**config.mk**
```make
export PLATFORM = asap7
export DESIGN_NAME = mdu_iterative_flat
export DESIGN_NICKNAME = d
export VERILOG_FILES = /design/src/rtl/riscv_defines.sv /design/src/rtl/mdu_iterative_if.sv /design/src/rtl/mdu_decoder.sv /design/src/rtl/mdu_iterative.sv /design/src/flat_wrapper.sv
export SDC_FILE = /design/constraint.sdc
export NUM_CORES = 1
export LEC_CHECK = 0
export BUFFER_PORTS_ARGS = -buffer_cell BUFx2_ASAP7_75t_R
export CAP_MARGIN = 20
export CORE_ASPECT_RATIO = 2
export CORE_MARGIN = 2
export CORE_UTILIZATION = 50
export CORNER = TC
export DETAILED_ROUTE_END_ITERATION = 10
export PLACE_DENSITY = 0.66
export SKIP_LAST_GASP = 1
export SLEW_MARGIN = 10
export SYNTH_ARGS = -nofsm -noshare
export SYNTH_HDL_FRONTEND = slang
export SYNTH_SLANG_ARGS = --single-unit
```
**constraint.sdc**
```tcl
# times in ps, capacitances in fF
create_clock -name clk -period 2070 [get_ports clk]
set_input_delay 207 -clock clk [delete_from_list [all_inputs] [get_ports clk]]
set_output_delay 207 -clock clk [all_outputs]
set_load 3 [all_outputs]
```
**src/rtl/riscv_defines.sv**
```systemverilog
// Shared RISC-V definitions for the iterative multiply/divide unit:
// M-extension operation encodings and the MDU control states.
package riscv_defines;

  typedef enum logic [2:0] {
    MDU_MUL    = 3'b000,
    MDU_MULH   = 3'b001,
    MDU_MULHSU = 3'b010,
    MDU_MULHU  = 3'b011,
    MDU_DIV    = 3'b100,
    MDU_DIVU   = 3'b101,
    MDU_REM    = 3'b110,
    MDU_REMU   = 3'b111
  } mdu_op_t;

  typedef enum logic [1:0] {
    IDLE = 2'd0,
    CALC = 2'd1,
    DONE = 2'd2
  } mdu_state_t;

endpackage

```
**src/rtl/mdu_iterative_if.sv**
```systemverilog
// Request/result bundle of the iterative MDU.
// Both handshakes transfer on a rising edge where valid && ready are both high; flush overrides both.
interface mdu_iterative_if #(
  parameter int XLEN = 32
);
  logic            start_valid;
  logic            start_ready;
  logic [2:0]      funct3;
  logic [XLEN-1:0] op_a;
  logic [XLEN-1:0] op_b;
  logic            flush;
  logic            result_valid;
  logic            result_ready;
  logic [XLEN-1:0] result;
  logic            busy;

  modport master (
    output start_valid, funct3, op_a, op_b, flush, result_ready,
    input  start_ready, result_valid, result, busy
  );

  modport slave (
    input  start_valid, funct3, op_a, op_b, flush, result_ready,
    output start_ready, result_valid, result, busy
  );
endinterface

```
**src/rtl/mdu_decoder.sv**
```systemverilog
// Combinational funct3 decode: operation, divide select and operand signedness.
// want_high selects the upper accumulator half: MULH* product high word, or REM* remainder.
module mdu_decoder
  import riscv_defines::*;
(
  input  logic [2:0] funct3,
  output mdu_op_t    op,
  output logic       is_div,
  output logic       a_signed,
  output logic       b_signed,
  output logic       want_high
);

  always_comb begin
    op        = mdu_op_t'(funct3);
    is_div    = funct3[2];
    a_signed  = 1'b0;
    b_signed  = 1'b0;
    want_high = 1'b0;
    unique case (mdu_op_t'(funct3))
      MDU_MUL:    begin a_signed = 1'b1; b_signed = 1'b1; end
      MDU_MULH:   begin a_signed = 1'b1; b_signed = 1'b1; want_high = 1'b1; end
      MDU_MULHSU: begin a_signed = 1'b1; want_high = 1'b1; end
      MDU_MULHU:  want_high = 1'b1;
      MDU_DIV:    begin a_signed = 1'b1; b_signed = 1'b1; end
      MDU_DIVU:   ;
      MDU_REM:    begin a_signed = 1'b1; b_signed = 1'b1; want_high = 1'b1; end
      MDU_REMU:   want_high = 1'b1;
      default:    ;
    endcase
  end

endmodule

```
**src/rtl/mdu_iterative.sv**
```systemverilog
// Iterative RV M-extension unit: radix-2 shift-add multiply and restoring divide on
// operand magnitudes, sharing one 2*XLEN accumulator and one XLEN+1-bit adder.
module mdu_iterative
  import riscv_defines::*;
#(
  parameter int XLEN = 32
) (
  input  logic          clk,
  input  logic          rst_n,
  mdu_iterative_if.slave bus,
  output mdu_state_t    state_dbg
);

  localparam int CW = $clog2(XLEN);

  mdu_state_t        state, state_nxt;
  logic [CW-1:0]     cnt;
  logic [2*XLEN-1:0] acc;
  logic [XLEN-1:0]   divisor;
  logic              is_div_q, want_high_q, neg_main_q, neg_rem_q, bypass_q;

  mdu_op_t dec_op;
  logic    dec_is_div, dec_a_signed, dec_b_signed, dec_want_high;

  mdu_decoder u_dec (
    .funct3    (bus.funct3),
    .op        (dec_op),
    .is_div    (dec_is_div),
    .a_signed  (dec_a_signed),
    .b_signed  (dec_b_signed),
    .want_high (dec_want_high)
  );

  // Request-side decode, only meaningful while IDLE.
  logic            a_neg, b_neg, div_zero, div_ovf, bypass, accept;
  logic [XLEN-1:0] a_mag, b_mag, bypass_val;

  always_comb begin
    a_neg    = dec_a_signed & bus.op_a[XLEN-1];
    b_neg    = dec_b_signed & bus.op_b[XLEN-1];
    a_mag    = a_neg ? -bus.op_a : bus.op_a;
    b_mag    = b_neg ? -bus.op_b : bus.op_b;
    div_zero = dec_is_div && (bus.op_b == '0);
    div_ovf  = ((dec_op == MDU_DIV) || (dec_op == MDU_REM)) &&
               (bus.op_a == {1'b1, {(XLEN-1){1'b0}}}) && (&bus.op_b);
    bypass   = div_zero || div_ovf;
    if (div_zero) bypass_val = dec_want_high ? bus.op_a : '1;
    else          bypass_val = dec_want_high ? '0 : bus.op_a;
    accept   = bus.start_valid && (state == IDLE) && !bus.flush;
  end

  // Shared adder: multiply adds the multiplicand into the high half when the
  // low bit is set; divide subtracts the divisor from the shifted remainder.
  logic [XLEN:0]     add_a, add_b, sum;
  logic              q_bit;
  logic [2*XLEN-1:0] acc_nxt;

  always_comb begin
    add_a = is_div_q ? acc[2*XLEN-1:XLEN-1] : {1'b0, acc[2*XLEN-1:XLEN]};
    if (is_div_q)    add_b = ~{1'b0, divisor};
    else if (acc[0]) add_b = {1'b0, divisor};
    else             add_b = '0;
    sum   = add_a + add_b + {{XLEN{1'b0}}, is_div_q};
    q_bit = ~sum[XLEN];
    if (is_div_q)
      acc_nxt = {(q_bit ? sum[XLEN-1:0] : acc[2*XLEN-2:XLEN-1]), acc[XLEN-2:0], q_bit};
    else
      acc_nxt = {sum, acc[XLEN-1:1]};
  end

  always_comb begin
    state_nxt = state;
    if (bus.flush) begin
      state_nxt = IDLE;
    end else begin
      unique case (state)
        IDLE:    if (bus.start_valid) state_nxt = bypass ? DONE : CALC;
        CALC:    if (cnt == CW'(XLEN-1)) state_nxt = DONE;
        DONE:    if (bus.result_ready) state_nxt = IDLE;
        default: state_nxt = IDLE;
      endcase
    end
  end

  always_ff @(posedge clk or negedge rst_n) begin
    if (!rst_n) state <= IDLE;
    else        state <= state_nxt;
  end

  always_ff @(posedge clk or negedge rst_n) begin
    if (!rst_n) begin
      cnt         <= '0;
      acc         <= '0;
      divisor     <= '0;
      is_div_q    <= 1'b0;
      want_high_q <= 1'b0;
      neg_main_q  <= 1'b0;
      neg_rem_q   <= 1'b0;
      bypass_q    <= 1'b0;
    end else if (accept) begin
      cnt         <= '0;
      divisor     <= b_mag;
      is_div_q    <= dec_is_div;
      want_high_q <= dec_want_high;
      neg_main_q  <= a_neg ^ b_neg;
      neg_rem_q   <= a_neg;
      bypass_q    <= bypass;
      acc         <= {{XLEN{1'b0}}, (bypass ? bypass_val : a_mag)};
    end else if ((state == CALC) && !bus.flush) begin
      cnt <= cnt + CW'(1);
      acc <= acc_nxt;
    end
  end

  // Sign fix-up is applied combinationally in DONE; acc is frozen there.
  logic [2*XLEN-1:0] prod;
  logic [XLEN-1:0]   quo, rem, res;

  always_comb begin
    prod = neg_main_q ? -acc : acc;
    quo  = neg_main_q ? -acc[XLEN-1:0] : acc[XLEN-1:0];
    rem  = neg_rem_q ? -acc[2*XLEN-1:XLEN] : acc[2*XLEN-1:XLEN];
    if (bypass_q)      res = acc[XLEN-1:0];
    else if (is_div_q) res = want_high_q ? rem : quo;
    else               res = want_high_q ? prod[2*XLEN-1:XLEN] : prod[XLEN-1:0];
  end

  assign bus.start_ready  = (state == IDLE);
  assign bus.busy         = (state != IDLE);
  assign bus.result_valid = (state == DONE);
  assign bus.result       = (state == DONE) ? res : '0;
  assign state_dbg        = state;

endmodule

```
**src/flat_wrapper.sv**
```systemverilog
// flat-port wrapper written by rule: the top's interface ports become plain ports
module mdu_iterative_flat import riscv_defines::*;
#(
  parameter int XLEN = 32
)
  (clk, rst_n, state_dbg, bus_start_valid, bus_funct3, bus_op_a, bus_op_b, bus_flush, bus_result_ready, bus_start_ready, bus_result_valid, bus_result, bus_busy);
  mdu_iterative_if #(.XLEN(XLEN)) bus_i ();
  input  logic clk;
  input  logic rst_n;
  output mdu_state_t state_dbg;
  input wire logic [$bits(bus_i.start_valid)-1:0] bus_start_valid;
  input wire logic [$bits(bus_i.funct3)-1:0] bus_funct3;
  input wire logic [$bits(bus_i.op_a)-1:0] bus_op_a;
  input wire logic [$bits(bus_i.op_b)-1:0] bus_op_b;
  input wire logic [$bits(bus_i.flush)-1:0] bus_flush;
  input wire logic [$bits(bus_i.result_ready)-1:0] bus_result_ready;
  output wire logic [$bits(bus_i.start_ready)-1:0] bus_start_ready;
  output wire logic [$bits(bus_i.result_valid)-1:0] bus_result_valid;
  output wire logic [$bits(bus_i.result)-1:0] bus_result;
  output wire logic [$bits(bus_i.busy)-1:0] bus_busy;
  assign bus_i.start_valid = bus_start_valid;
  assign bus_i.funct3 = bus_funct3;
  assign bus_i.op_a = bus_op_a;
  assign bus_i.op_b = bus_op_b;
  assign bus_i.flush = bus_flush;
  assign bus_i.result_ready = bus_result_ready;
  assign bus_start_ready = bus_i.start_ready;
  assign bus_result_valid = bus_i.result_valid;
  assign bus_result = bus_i.result;
  assign bus_busy = bus_i.busy;
  mdu_iterative #(.XLEN(XLEN)) u_core (.clk(clk), .rst_n(rst_n), .bus(bus_i), .state_dbg(state_dbg));
endmodule
```
### Word-level counts from Yosys, hierarchy flattened

Index checks and enable logic that the tools add are counted.

* add/sub/neg operators: 8
* equality and inequality tests: 13
* mux-type cells: 32
* bitwise logic cells: 5
* reduce and logical (&&, ||, !) cells: 19

Operators by type and width (number)
* 2-to-1 mux 32 bit: 15
* 2-to-1 mux 64 bit: 4
* negation 32 bit: 4
* 2-to-1 mux 33 bit: 2
* negation 64 bit: 1
* adder 33 x 1 -> 33 bit: 1
* adder 33 bit: 1
* NOT 32 -> 33 bit: 1
* equality test 32 bit, second input constant: 1
* logical NOT 32 bit: 1
* AND reduction 32 bit: 1
* 2-to-1 mux 2 bit: 5
* 2-to-1 mux 5 bit: 2
* OR reduction 5 bit: 2
* equality test 3 bit, second input constant: 3
* equality test 3 x 2 -> 1 bit, second input constant: 2
* logical AND 1 bit: 6
* inequality test 3 bit, second input constant: 2
* case mux 2 bit (3 select lines): 1
* adder 5 x 1 -> 5 bit, second input constant: 1
* equality test 5 bit, second input constant: 1
* nonzero test 2 bit: 2
* OR reduction 4 bit: 1
* equality test 3 x 1 -> 1 bit, second input constant: 1
* other kinds (12): 16

* register bits: 108
* input port bits: 72
* output and inout bits: 37
* word-level logic and storage cells: 86

### Logic depth before layout (Yosys ltp)

Gate-level depths: netlist of the first run.

* word-level depth: 9
* mapped depth: 22
* mapped depth without buffers: 16

### Hierarchy

From an unflattened synthesis of the first run, not the netlist that was laid out.

* cell total of the unflattened synthesis: 1966
* area total of the unflattened synthesis: 230.918 um2

By module, submodules not included
* mdu_iterative: instances 1, cells each 1957, area an instance 230.102 um2, seq. area each 40.941 um2
* mdu_decoder: instances 1, cells each 9, area an instance 0.816 um2, seq. area each 0.000 um2

### Worst setup path before layout of the first run

OpenSTA, ideal clock, no wires.

* path type: register to register
* from: register u_core.is_div_q
* to: register u_core.acc[42]
* setup time: 22.0 ps
* arrival time: 722.9 ps
* required time: 2048.0 ps
* slack: 1325.1 ps
* stages on the path, launching flop included: 23
* buffers on the path: 8
* clock period less this slack: 744.9 ps
* path through: DFFASRHQNx1 > INVx1 > BUFx2 > BUFx2 > BUFx2 > BUFx2 > BUFx2 > BUFx2 > FAx1 > INVx1 > FAx1 > NOR2x1 > OA31x2 > OA21x2 > AOI21x1 > OA211x2 > OAI21x1 > XNOR2x2 > BUFx2 > BUFx2 > NAND3x1 > AND2x2 > AO32x1

* word-level cells in the longest chain between the ends: 7
* elaborated cells on any way between the ends: 8
* those cells by class: 2 x add/sub; 6 x mux

Ends and longest elaborated chain
* from (decl): RTL line mdu_iterative.sv:20 `logic is_div_q, want_high_q, neg_main_q, neg_rem_q, bypass_q;`
* from (signal assigned): RTL line mdu_iterative.sv:103 `is_div_q <= dec_is_div;`
* 2-to-1 mux 33 bit (on tied branches): RTL line mdu_iterative.sv:59, mdu_iterative.sv:60
* adder 33 bit: RTL line mdu_iterative.sv:63 `sum = add_a + add_b + {{XLEN{1'b0}}, is_div_q};`
* adder 33 x 1 -> 33 bit: RTL line mdu_iterative.sv:63
* 2-to-1 mux 32 bit: RTL line mdu_iterative.sv:66 `acc_nxt = {(q_bit ? sum[XLEN-1:0] : acc[2*XLEN-2:XLEN-1]), acc[XLEN-2:0], q_bit};`
* 2-to-1 mux 64 bit *: RTL line mdu_iterative.sv:65 `if (is_div_q)`
* 2-to-1 mux 64 bit *: RTL line mdu_iterative.sv:109 `end else if ((state == CALC) && !bus.flush) begin`
* 2-to-1 mux 64 bit *: RTL line mdu_iterative.sv:100 `end else if (accept) begin`
* to (signal assigned): RTL line mdu_iterative.sv:108 `acc <= {{XLEN{1'b0}}, (bypass ? bypass_val : a_mag)};`
* to (signal assigned): RTL line mdu_iterative.sv:111 `acc <= acc_nxt;`
* to (decl): RTL line mdu_iterative.sv:18 `logic [2*XLEN-1:0] acc;`

Every way passes the cells marked *; elsewhere a longest branch is shown, timed or not. The select of a mux whose other input is x is not followed.
A chain may end at the register's enable or synchronous reset.

### Final worst setup path of the first run

* from: register u_core.acc[35]
* to: output port bus_result[31]

* word-level cells in the longest chain between the ends: 6
* elaborated cells on any way between the ends: 9
* those cells by class: 2 x add/sub; 7 x mux

Ends and longest elaborated chain
* negation 64 bit / negation 32 bit (equally long branches): RTL line mdu_iterative.sv:120, mdu_iterative.sv:122
* 2-to-1 mux 64 bit / 2-to-1 mux 32 bit (equally long branches): RTL line mdu_iterative.sv:120, mdu_iterative.sv:122
* 2-to-1 mux 32 bit (on tied branches): RTL line mdu_iterative.sv:125, mdu_iterative.sv:124
* 2-to-1 mux 32 bit *: RTL line mdu_iterative.sv:124 `else if (is_div_q) res = want_high_q ? rem : quo;`
* 2-to-1 mux 32 bit *: RTL line mdu_iterative.sv:123 `if (bypass_q) res = acc[XLEN-1:0];`
* 2-to-1 mux 32 bit *: RTL line mdu_iterative.sv:131 `assign bus.result = (state == DONE) ? res : '0;`
* to (decl): RTL line flat_wrapper.sv:19 `output wire logic [$bits(bus_i.result)-1:0] bus_result;`

Every way passes the cells marked *; elsewhere a longest branch is shown, timed or not.

==> results.yml, run 1 <==
timing:
  worstMarginPinSlew_ps: 282.8
  fin_crit_sh_pct: 42.85
  setup_viol: 0
  period_minus_slack_ps: 887.0
  finalHoldViolations: 0
  drv_slew: 0
  fin_setup_tns_ps: 0
  fmax_ghz: 1.127
  skew_ps: 5.673
  timing.final.ws_setup_ps: 1183
  slew_headroom_pct: 11.63
  rsz0062_at_grt: "false"
synthesis:
  synth.top_cell.area_share_pct: 18.12
  yosys.area.top_type: "DFFASRHQNx1"
  yosys-top-cells-area: "DFFASRHQNx1 18%, XNOR2x2 12%, AO21x1 7.3%"
  ys_seq_area_share_pct: 18.12
  async_reset_ff_share_pct: 100.0
  synth_seq_cells: 108
  syn_inst: 1918
  syn_area_um2: 225.9
  synth.distinct_cells: 44
  yosys_warnings: 1
  yosys_most_used_dff: "DFFASRHQNx1"
  syn_area_per_cell_um2: 0.1178
clocking:
  htree_num_levels: 3
  clockBufferDepth: 2
  cts.sinks: 108
  cts-root-buf: "BUFx8"
  postCtsSetupBuffers: 0
  cts_hold_buf: 0
  cts_resized: 0
  numCtsBuffers: 9
  clk_latency_ps: 63
  path_clk_slew_ps: 24
  cts_tree: "built"
finish:
  synthToLayoutAreaGrowth_pct: 4.679
  insertedDiodeCount: 0
  finalNetCount: 2054
  fillers: 2533
  layout_commonest_cell: "AO21x1"
  final_layout_size_suffix_gt1_share_pct: 40.15
  final_cell_mix: "189 x AO21x1, 165 x XNOR2x2, 158 x OA21x2"
route:
  remaining_drc_errors: 0
  wl_m3_um: 3681
  via_count: 18830
  dr_wl_m4_um: 533
  drt-pass1-iter-count: 5
  drt_iter0_markers: 603
  wl_per_cell_um: 2.969
  via_per_inst: 8.540
  wl_m2_um: 2020
  wirelength_um: 6546
  ant_nets: 0
floorplan:
  start_util_pct: 50.86
  core-area_um2: 444.3
  die_area_um2: 648.2
  fp.dieW_um: 19.03
  io_pins: 109
  fp.dieH_um: 34.06
  fp-row-count: 110
worst_setup_path:
  path_class: "flip-flop to output port"
  cp-end-kind: "output port"
  cp_cell_sequence: "AND4x1 -> AND5x1 -> AND3x1 -> AND2x2 -> AND5x1 -> AND5x1 -> AND4x1 -> NOR2x1 -> XNOR2x2 -> AO21x1 -> AO221x1 -> OA211x2 -> BUFx2"
  crit_path_top_delay_cell: "DFFASRHQNx1"
  startpoint: "u_core.acc[35]"
  cp.arrival_ps: 680
  critPathMaxFanout: 12
  critPathBufInv: 1
  r2r_start: "u_core.acc[0]"
  setup.worst_path.start_class: "flip-flop"
  max_stage_delay_ps: 103
  required_ps: 1863
  crit_top_cell: "AND5x1"
  path_delay_family: "simple AND/OR/NAND/NOR gates"
worst_hold_path:
  min_path_type: "flip-flop to flip-flop"
  worstHoldStart: "u_core.divisor[1]"
power_and_ir_drop:
  power_density_mw_per_mm2: 2776
  leakagePower_nw: 179.3
  peakVddDrop_v: 0.0009799
placed_design:
  dp_hpwl_um: 5059
  gp_congestion: 0.6127
  pre_cts_ws_ps: 1251
  port_buffers: 108
global_routing:
  grt_pass1_vias: 16521
  grt.overflow.total: 0
  grt_max_degree: 133
  grt_use_total_pct: 11.61
  grt_pass1_wl_um: 9520
flow_run:
  max_cap_viol_count: 0
status:
  status: "finished clean"
kinds of logic after synthesis:
kind of cell	after synthesis	share of synthesized area [%]
AO/OA/AOI/OAI	675	33.57
XOR/XNOR	191	13.56
adder cells (fa/ha/maj)	28	1.691
buffers and inverters	294	8.073
flip-flops	108	18.12
other	1	0.01936
AND/OR/NAND/NOR	621	24.97
through the flow:
step	cells	util [%]	hold WS (ps)	area (µm²)	total power, mW
CTS	2204	53.14	66.01	236.1	0.6492
detailed placement	2188	52.47	66.56	233.1	0.6055
finish	2205	53.24	65.08	236.5	0.6566
global placement	2187	52.44	64.78	233.0	0.6031
floorplan	2025	-	62.19	230.6	0.5473
global route	2205	53.24	68.54	236.5	0.6736
final cells by class:
type                            instances  area [µm²]  share of cell area (%)
Clock inverter                          7       1.385                  0.5856
Multi-Input combinational cell       1515       166.7                   70.49
Tap cell                              220       6.415                   2.712
Timing Repair Buffer                  122       9.637                   4.075
Sequential cell                       108       40.94                   17.31
Inverter                              116       5.118                   2.164
Clock buffer                            9       1.575                  0.6658
Tie cell                              108       4.724                   1.997
power by group:
| group | switching, mW | leakage [nW] | internal (mW) |
|---|---|---|---|
| clock network | 0.0260 | 3.18 | 0.0174 |
| registers | 0.0615 | 18.8 | 0.0835 |
| logic | 0.225 | 157 | 0.243 |
| total | 0.313 | 179 | 0.344 |
worst paths after layout:
check	endpoint	slack, ps	cells after the start
setup / recovery	bus_result[31]	1183	13
hold / removal	u_core.divisor[1]	65	1
setup reg to reg	u_core.acc[32]	1232	17
hold reg to reg	u_core.divisor[1]	65	1
max in group asynchronous	u_core.divisor[17]	1764	3
min in group asynchronous	u_core.acc[22]	137	1
state kept, by name, summed over array words and instances (netlist names):
name                flops
u_core.is_div_q         1
u_core.bypass_q         1
u_core.acc             64
u_core.neg_rem_q        1
u_core.state_dbg        2
u_core.want_high_q      1
u_core.divisor         32
u_core.cnt              5
u_core.neg_main_q       1
synthesized netlist by cell type, types with 4 or more instances:
cell           n
AOI21x1       23
OR5x1          5
BUFx3          5
OR3x1         99
OA33x2         4
OA22x2         4
AND4x1        39
XNOR2x2      165
OA211x2      111
AO31x2         4
AND2x2        96
NAND2x1      130
AND3x1        80
DFFASRHQNx1  108
OAI22x1       11
AOI221x1       9
AO221x1       71
OAI21x1       56
AND5x1        20
INVx1        116
AO21x1       189
AOI211x1       8
OR2x2         57
OR4x1         21
NOR2x1        67
OA21x2       158
BUFx2        171
MAJx2         26
AOI22x1        4
XOR2x2        26
AO32x1        14
per-layer routing:
layer	up-vias	track usage, %	share of wire, %
M7	-	0	0
M6	0	0	0
M5	2	3.944	4.7
M4	142	2.290	8.1
M3	1202	27.68	56
M2	10570	21.59	31
M1	6914	-	-
Note: power is estimated with default switching activity, not from simulation.
==> run 2, diff against run 1 <==
Settings changed: ABC_AREA set to 1, PLACE_DENSITY 0.66 to 0.65.
Clock period 2070 ps to 900 ps, I/O delays scaled along.
==> results.yml, run 2 <==
synthesis:
  synth.distinct_cells: 40
  syn_area_per_cell_um2: 0.1094
  async_reset_ff_share_pct: 100.0
  yosys-top-cells-count: "289 x AO21x1, 264 x OAI21x1, 253 x NOR2x1"
  yosys_warnings: 1
  ys_seq_area_share_pct: 16.35
  synth_seq_cells: 108
  synthMostInstantiatedCell: "AO21x1"
  syn_area_um2: 250.4
  yosys.area.top_type: "DFFASRHQNx1"
  synth.top_cell.area_share_pct: 16.35
  yosys-top-cells-area: "DFFASRHQNx1 16%, OAI21x1 12%, AO21x1 10%"
  yosys_most_used_dff: "DFFASRHQNx1"
  syn_inst: 2288
finish:
  reg_top3: "u_core.acc (64), u_core.divisor (32), u_core.cnt (5)"
  layoutNonFillerInstCount: 2633
  final_layout_size_suffix_gt1_share_pct: 21.57
  finalInstanceArea_um2: 264.0
  synthToLayoutAreaGrowth_pct: 5.439
  layout_commonest_cell: "AO21x1"
  regMostFlops: "u_core.acc"
  insertedDiodeCount: 0
  final_cell_mix: "289 x AO21x1, 264 x OAI21x1, 253 x NOR2x1"
  finalNetCount: 2470
  largest_register_ffs: 64
placed_design:
  port_buffers: 108
  place_area_um2: 260.2
  dp_hpwl_um: 6141
  dp.cells: 2615
  gp_congestion: 0.6971
clocking:
  clockBufferDepth: 2
  path_clk_slew_ps: 25
  cts_tree: "built"
  cts_hold_buf: 0
  numCtsBuffers: 9
  htree_num_levels: 3
  postCtsSetupBuffers: 0
  cts_resized: 0
  cts-root-buf: "BUFx8"
  cts.sinks: 108
  clk_latency_ps: 63
timing:
  setup_viol: 0
  rsz0062_at_grt: "false"
  skew_ps: 5.753
  drv_slew: 0
  period_minus_slack_ps: 712.4
  worstMarginPinSlew_ps: 279.1
  fin_setup_tns_ps: 0
  finalHoldViolations: 0
  fmax_ghz: 1.404
  fin_crit_sh_pct: 79.15
  slew_headroom_pct: 12.79
route:
  drt-pass1-iter-count: 5
  via_count: 20367
  wl_per_cell_um: 2.810
  drt_iter0_markers: 340
  wirelength_um: 7399
  via_per_inst: 7.735
  remaining_drc_errors: 0
  ant_nets: 0
worst_setup_path:
  cp.arrival_ps: 754
  crit_path_top_delay_cell: "DFFASRHQNx1"
  crit_top_cell: "OAI21x1"
  cp-end-kind: "flip-flop"
  path_class: "flip-flop to flip-flop"
  max_stage_delay_ps: 77
  path_delay_family: "simple AND/OR/NAND/NOR gates"
  critPathMaxFanout: 108
  required_ps: 941
  setup.worst_path.start_class: "flip-flop"
  cp_cell_sequence: "BUFx10 -> NAND2x1 -> OAI21x1 -> OR2x2 -> NAND2x1 -> NOR2x2 -> NAND2x2 -> NOR2x1 -> NAND2x1 -> AOI21x1 -> OAI21x1 -> AOI21x1 -> INVx1 -> OAI21x1 -> OAI21x1"
  critPathBufInv: 2
global_routing:
  grt_pass1_vias: 19038
  grt.overflow.total: 0
  grt_use_total_pct: 12.39
  grt_max_degree: 132
  grt_pass1_wl_um: 10840
power_and_ir_drop:
  power_density_mw_per_mm2: 6627
  combPwrFrac_pct: 76.2
  p_sw_share_pct: 56.00
  peakVddDrop_v: 0.002393
  p_int_mw: 0.7695
  power_frac_seq_pct: 17.8
  power.share.clock_pct: 6.1
  power_switching_mw: 0.9797
  leakagePower_nw: 187.6
floorplan:
  fp.dieH_um: 35.65
  start_util_pct: 50.70
  fp-row-count: 116
  fp.dieW_um: 19.82
  io_pins: 109
  core-area_um2: 493.9
  die_area_um2: 706.6
status:
  status: "finished clean"
worst_hold_path:
  min_path_type: "primary input to async pin"
flow_run:
  max_cap_viol_count: 0
## run 2: changes by cell type after synthesis, moves of 112 or more
cell     previous run  this run
OAI21x1            56       264
NOR2x1             67       253
XNOR2x2           165        21
AOI21x1            23       148
INVx1             116       239
OA21x2            158        46
## run 2: cell families (layout without fill, tap and decap cells)
group,after synthesis,in the layout,share of synthesized area [%]
DFF,108,108,16.35
xor gates and xnor gates,133,133,8.537
other,1,108,0.01747
adders and majority gates,2,2,0.1631
and+or+nand+nor,865,865,32.02
AOI/OAI and AO/OA,794,794,33.99
buffers and inverters,385,391,8.916
## run 2: power by group through the flow
stage               registers [mW]  logic [mW]  clock network (mW)
detailed placement           0.313        1.32                   0
global route                 0.316        1.38               0.110
CTS                          0.310        1.32               0.106
floorplan                    0.233        1.24                   0
finish                       0.311        1.33               0.106
global placement             0.313        1.31                   0
## run 2: final timing paths
| path | depth (start not counted) | endpoint | from | slack, ps |
|---|---|---|---|---|
| setup / recovery | 15 | u_core.acc[56] | u_core.is_div_q | 188 |
| hold / removal | 1 | u_core.state_dbg[1] | rst_n | 33 |
| setup reg to reg | 15 | u_core.acc[56] | u_core.is_div_q | 188 |
| hold reg to reg | 1 | u_core.bypass_q | u_core.bypass_q | 58 |
| max in group asynchronous | 4 | u_core.acc[57] | rst_n | 697 |
| min in group clk | 3 | u_core.state_dbg[1] | bus_result_ready | 49 |
## run 2: metrics by stage
stage / power, mW / setup slack, ps / utilization [%] / hold WS (ps)
2_1_floorplan: 1.474 / 182.5 / - / 57.55
3_3_place_gp: 1.620 / 212.9 / 52.70 / 59.74
3_5_place_dp: 1.631 / 199.7 / 52.70 / 59.73
4_1_cts: 1.736 / 193.4 / 53.30 / 33.23
5_1_grt: 1.806 / 160.1 / 53.45 / 32.14
6_report: 1.749 / 187.6 / 53.45 / 32.64
## run 2: final cells by class
class / count / area, µm²
inverters: 246 / 10.96
clock inverters: 7 / 1.414
multi-input cells: 1794 / 187.1
repair buffers: 129 / 10.54
flip-flops and latches: 108 / 40.94
tie cells: 108 / 4.724
clock buffers: 9 / 1.575
well taps: 232 / 6.765
fillers: 2963 / 229.9
## run 2: layer usage
layer  vias up  GRT usage, %  routed length (µm)
M1        7740             -                   -
M2       11213         20.68                2033
M3        1145         29.89                4234
M4         249         1.671                 488
M5          10         6.480                 585
M6          10       0.04388                   2
M7           -        0.7650                  54
==> run 3, diff against run 2 <==
Clock period 900 ps to 710 ps, I/O delays scaled along.
==> results.yml, run 3 (synthesis results as in run 2) <==
status:
  status: "finished clean"
floorplan:
  core-area_um2: 493.9
  fp-row-count: 116
  io_pins: 109
  die_area_um2: 706.6
  start_util_pct: 50.70
  fp.dieH_um: 35.65
  fp.dieW_um: 19.82
route:
  wl_per_cell_um: 2.821
  via_count: 20602
  remaining_drc_errors: 0
  ant_nets: 0
  dr_wl_m4_um: 455
  via_per_inst: 7.795
  drt-pass1-iter-count: 4
  wirelength_um: 7455
  wl_m3_um: 4370
  wl_m2_um: 2140
  drt_iter0_markers: 444
worst_setup_path:
  required_ps: 750
  crit_path_top_delay_cell: "DFFASRHQNx1"
  path_class: "flip-flop to flip-flop"
  cp_cell_sequence: "BUFx10 -> NAND2x1 -> OAI21x1 -> NAND2x1 -> NAND2x1 -> NOR2x2 -> AND2x4 -> NAND2x2 -> NOR2x2 -> OAI21x1 -> NAND3x1 -> AOI21x1 -> INVx4 -> NOR2x1 -> OAI22x1"
  critPathMaxFanout: 82
  critPathBufInv: 2
  cp.arrival_ps: 739
  crit_top_cell: "NAND2x1"
  r2r_start: "u_core.is_div_q"
  setup.worst_path.start_class: "flip-flop"
  max_stage_delay_ps: 98
  cp-end-kind: "flip-flop"
  startpoint: "u_core.is_div_q"
  path_delay_family: "simple AND/OR/NAND/NOR gates"
finish:
  largest_register_ffs: 64
  seqCellArea_um2: 40.94
  final_cell_mix: "289 x AO21x1, 264 x OAI21x1, 253 x NOR2x1"
  regMostFlops: "u_core.acc"
  reg_top3: "u_core.acc (64), u_core.divisor (32), u_core.cnt (5)"
  layout_commonest_cell: "AO21x1"
  finalNetCount: 2480
  finalInstanceArea_um2: 265.2
  fillers: 2946
  multiInputGateArea_um2: 187.1
  insertedDiodeCount: 0
  final_layout_size_suffix_gt1_share_pct: 21.90
  synthToLayoutAreaGrowth_pct: 5.928
global_routing:
  grt.overflow.total: 0
  grt_use_total_pct: 12.47
  grt_max_degree: 130
  grt_pass1_wl_um: 10950
  grt_pass1_vias: 19102
placed_design:
  gp_congestion: 0.7160
  dp_hpwl_um: 6178
  place_area_um2: 261.0
  pre_cts_ws_ps: 71.59
  port_buffers: 108
power_and_ir_drop:
  leakagePower_nw: 188.7
  power_mw: 2.239
  power_density_mw_per_mm2: 8441
  peakVddDrop_v: 0.002584
timing:
  drv_slew: 0
  skew_ps: 5.574
  finalHoldViolations: 0
  worstMarginPinSlew_ps: 266.8
  timing.final.ws_setup_ps: 11.11
  fin_crit_sh_pct: 98.44
  slew_headroom_pct: 16.61
  setup_viol: 0
  rsz0062_at_grt: "false"
  period_minus_slack_ps: 698.9
  fmax_ghz: 1.431
  fin_setup_tns_ps: 0
clocking:
  cts.sinks: 108
  clk_latency_ps: 63
  cts-root-buf: "BUFx8"
  path_clk_slew_ps: 24
  clockBufferDepth: 2
  cts_hold_buf: 0
  postCtsSetupBuffers: 0
  htree_num_levels: 3
  cts_tree: "built"
  cts_resized: 0
  numCtsBuffers: 9
worst_hold_path:
  min_path_type: "primary input to async pin"
flow_run:
  max_cap_viol_count: 0
run 3: final timing paths:
kind / end / slack [ps] / cells after the start
max: u_core.acc[40] / 11 / 15
min: u_core.acc[16] / 10 / 2
max reg2reg: u_core.acc[40] / 11 / 15
min reg2reg: u_core.divisor[19] / 59 / 1
max in group asynchronous: u_core.acc[32] / 562 / 4
min in group clk: u_core.state_dbg[1] / 29 / 3
run 3: routing by layer:
layer | share of wire (%) | vias up | GRT usage, %
M5 | 5.7 | 11 | 4.931
M2 | 29 | 11484 | 21.45
M1 | - | 7761 | -
M3 | 59 | 1133 | 30.83
M7 | 0.75 | - | 0.7884
M4 | 6.1 | 203 | 1.539
M6 | 0.067 | 10 | 0.07021
run 3: per-stage QoR:
step | instances | util (%) | hold slack (ps)
2_1_floorplan | 2395 | - | 49.84
3_3_place_gp | 2624 | 52.85 | 60.49
3_5_place_dp | 2624 | 52.85 | 60.07
4_1_cts | 2640 | 53.56 | 22.34
5_1_grt | 2643 | 53.70 | 7.255
6_report | 2643 | 53.70 | 10.50
run 3: layout make-up:
class | count | area share [%]
Multi-Input combinational cell | 1794 | 70.53
Tie cell | 108 | 1.781
Inverter | 246 | 4.134
Clock buffer | 9 | 0.5937
Clock inverter | 7 | 0.7147
Timing Repair Buffer | 139 | 4.255
Tap cell | 232 | 2.551
Sequential cell | 108 | 15.44
run 3: power by group:
group          switching [mW]  internal [mW]  leakage [nW]  total [mW]
combinational            1.03          0.685           167        1.71
sequential              0.147          0.243          18.2       0.389
clock                  0.0847         0.0540          3.67       0.139
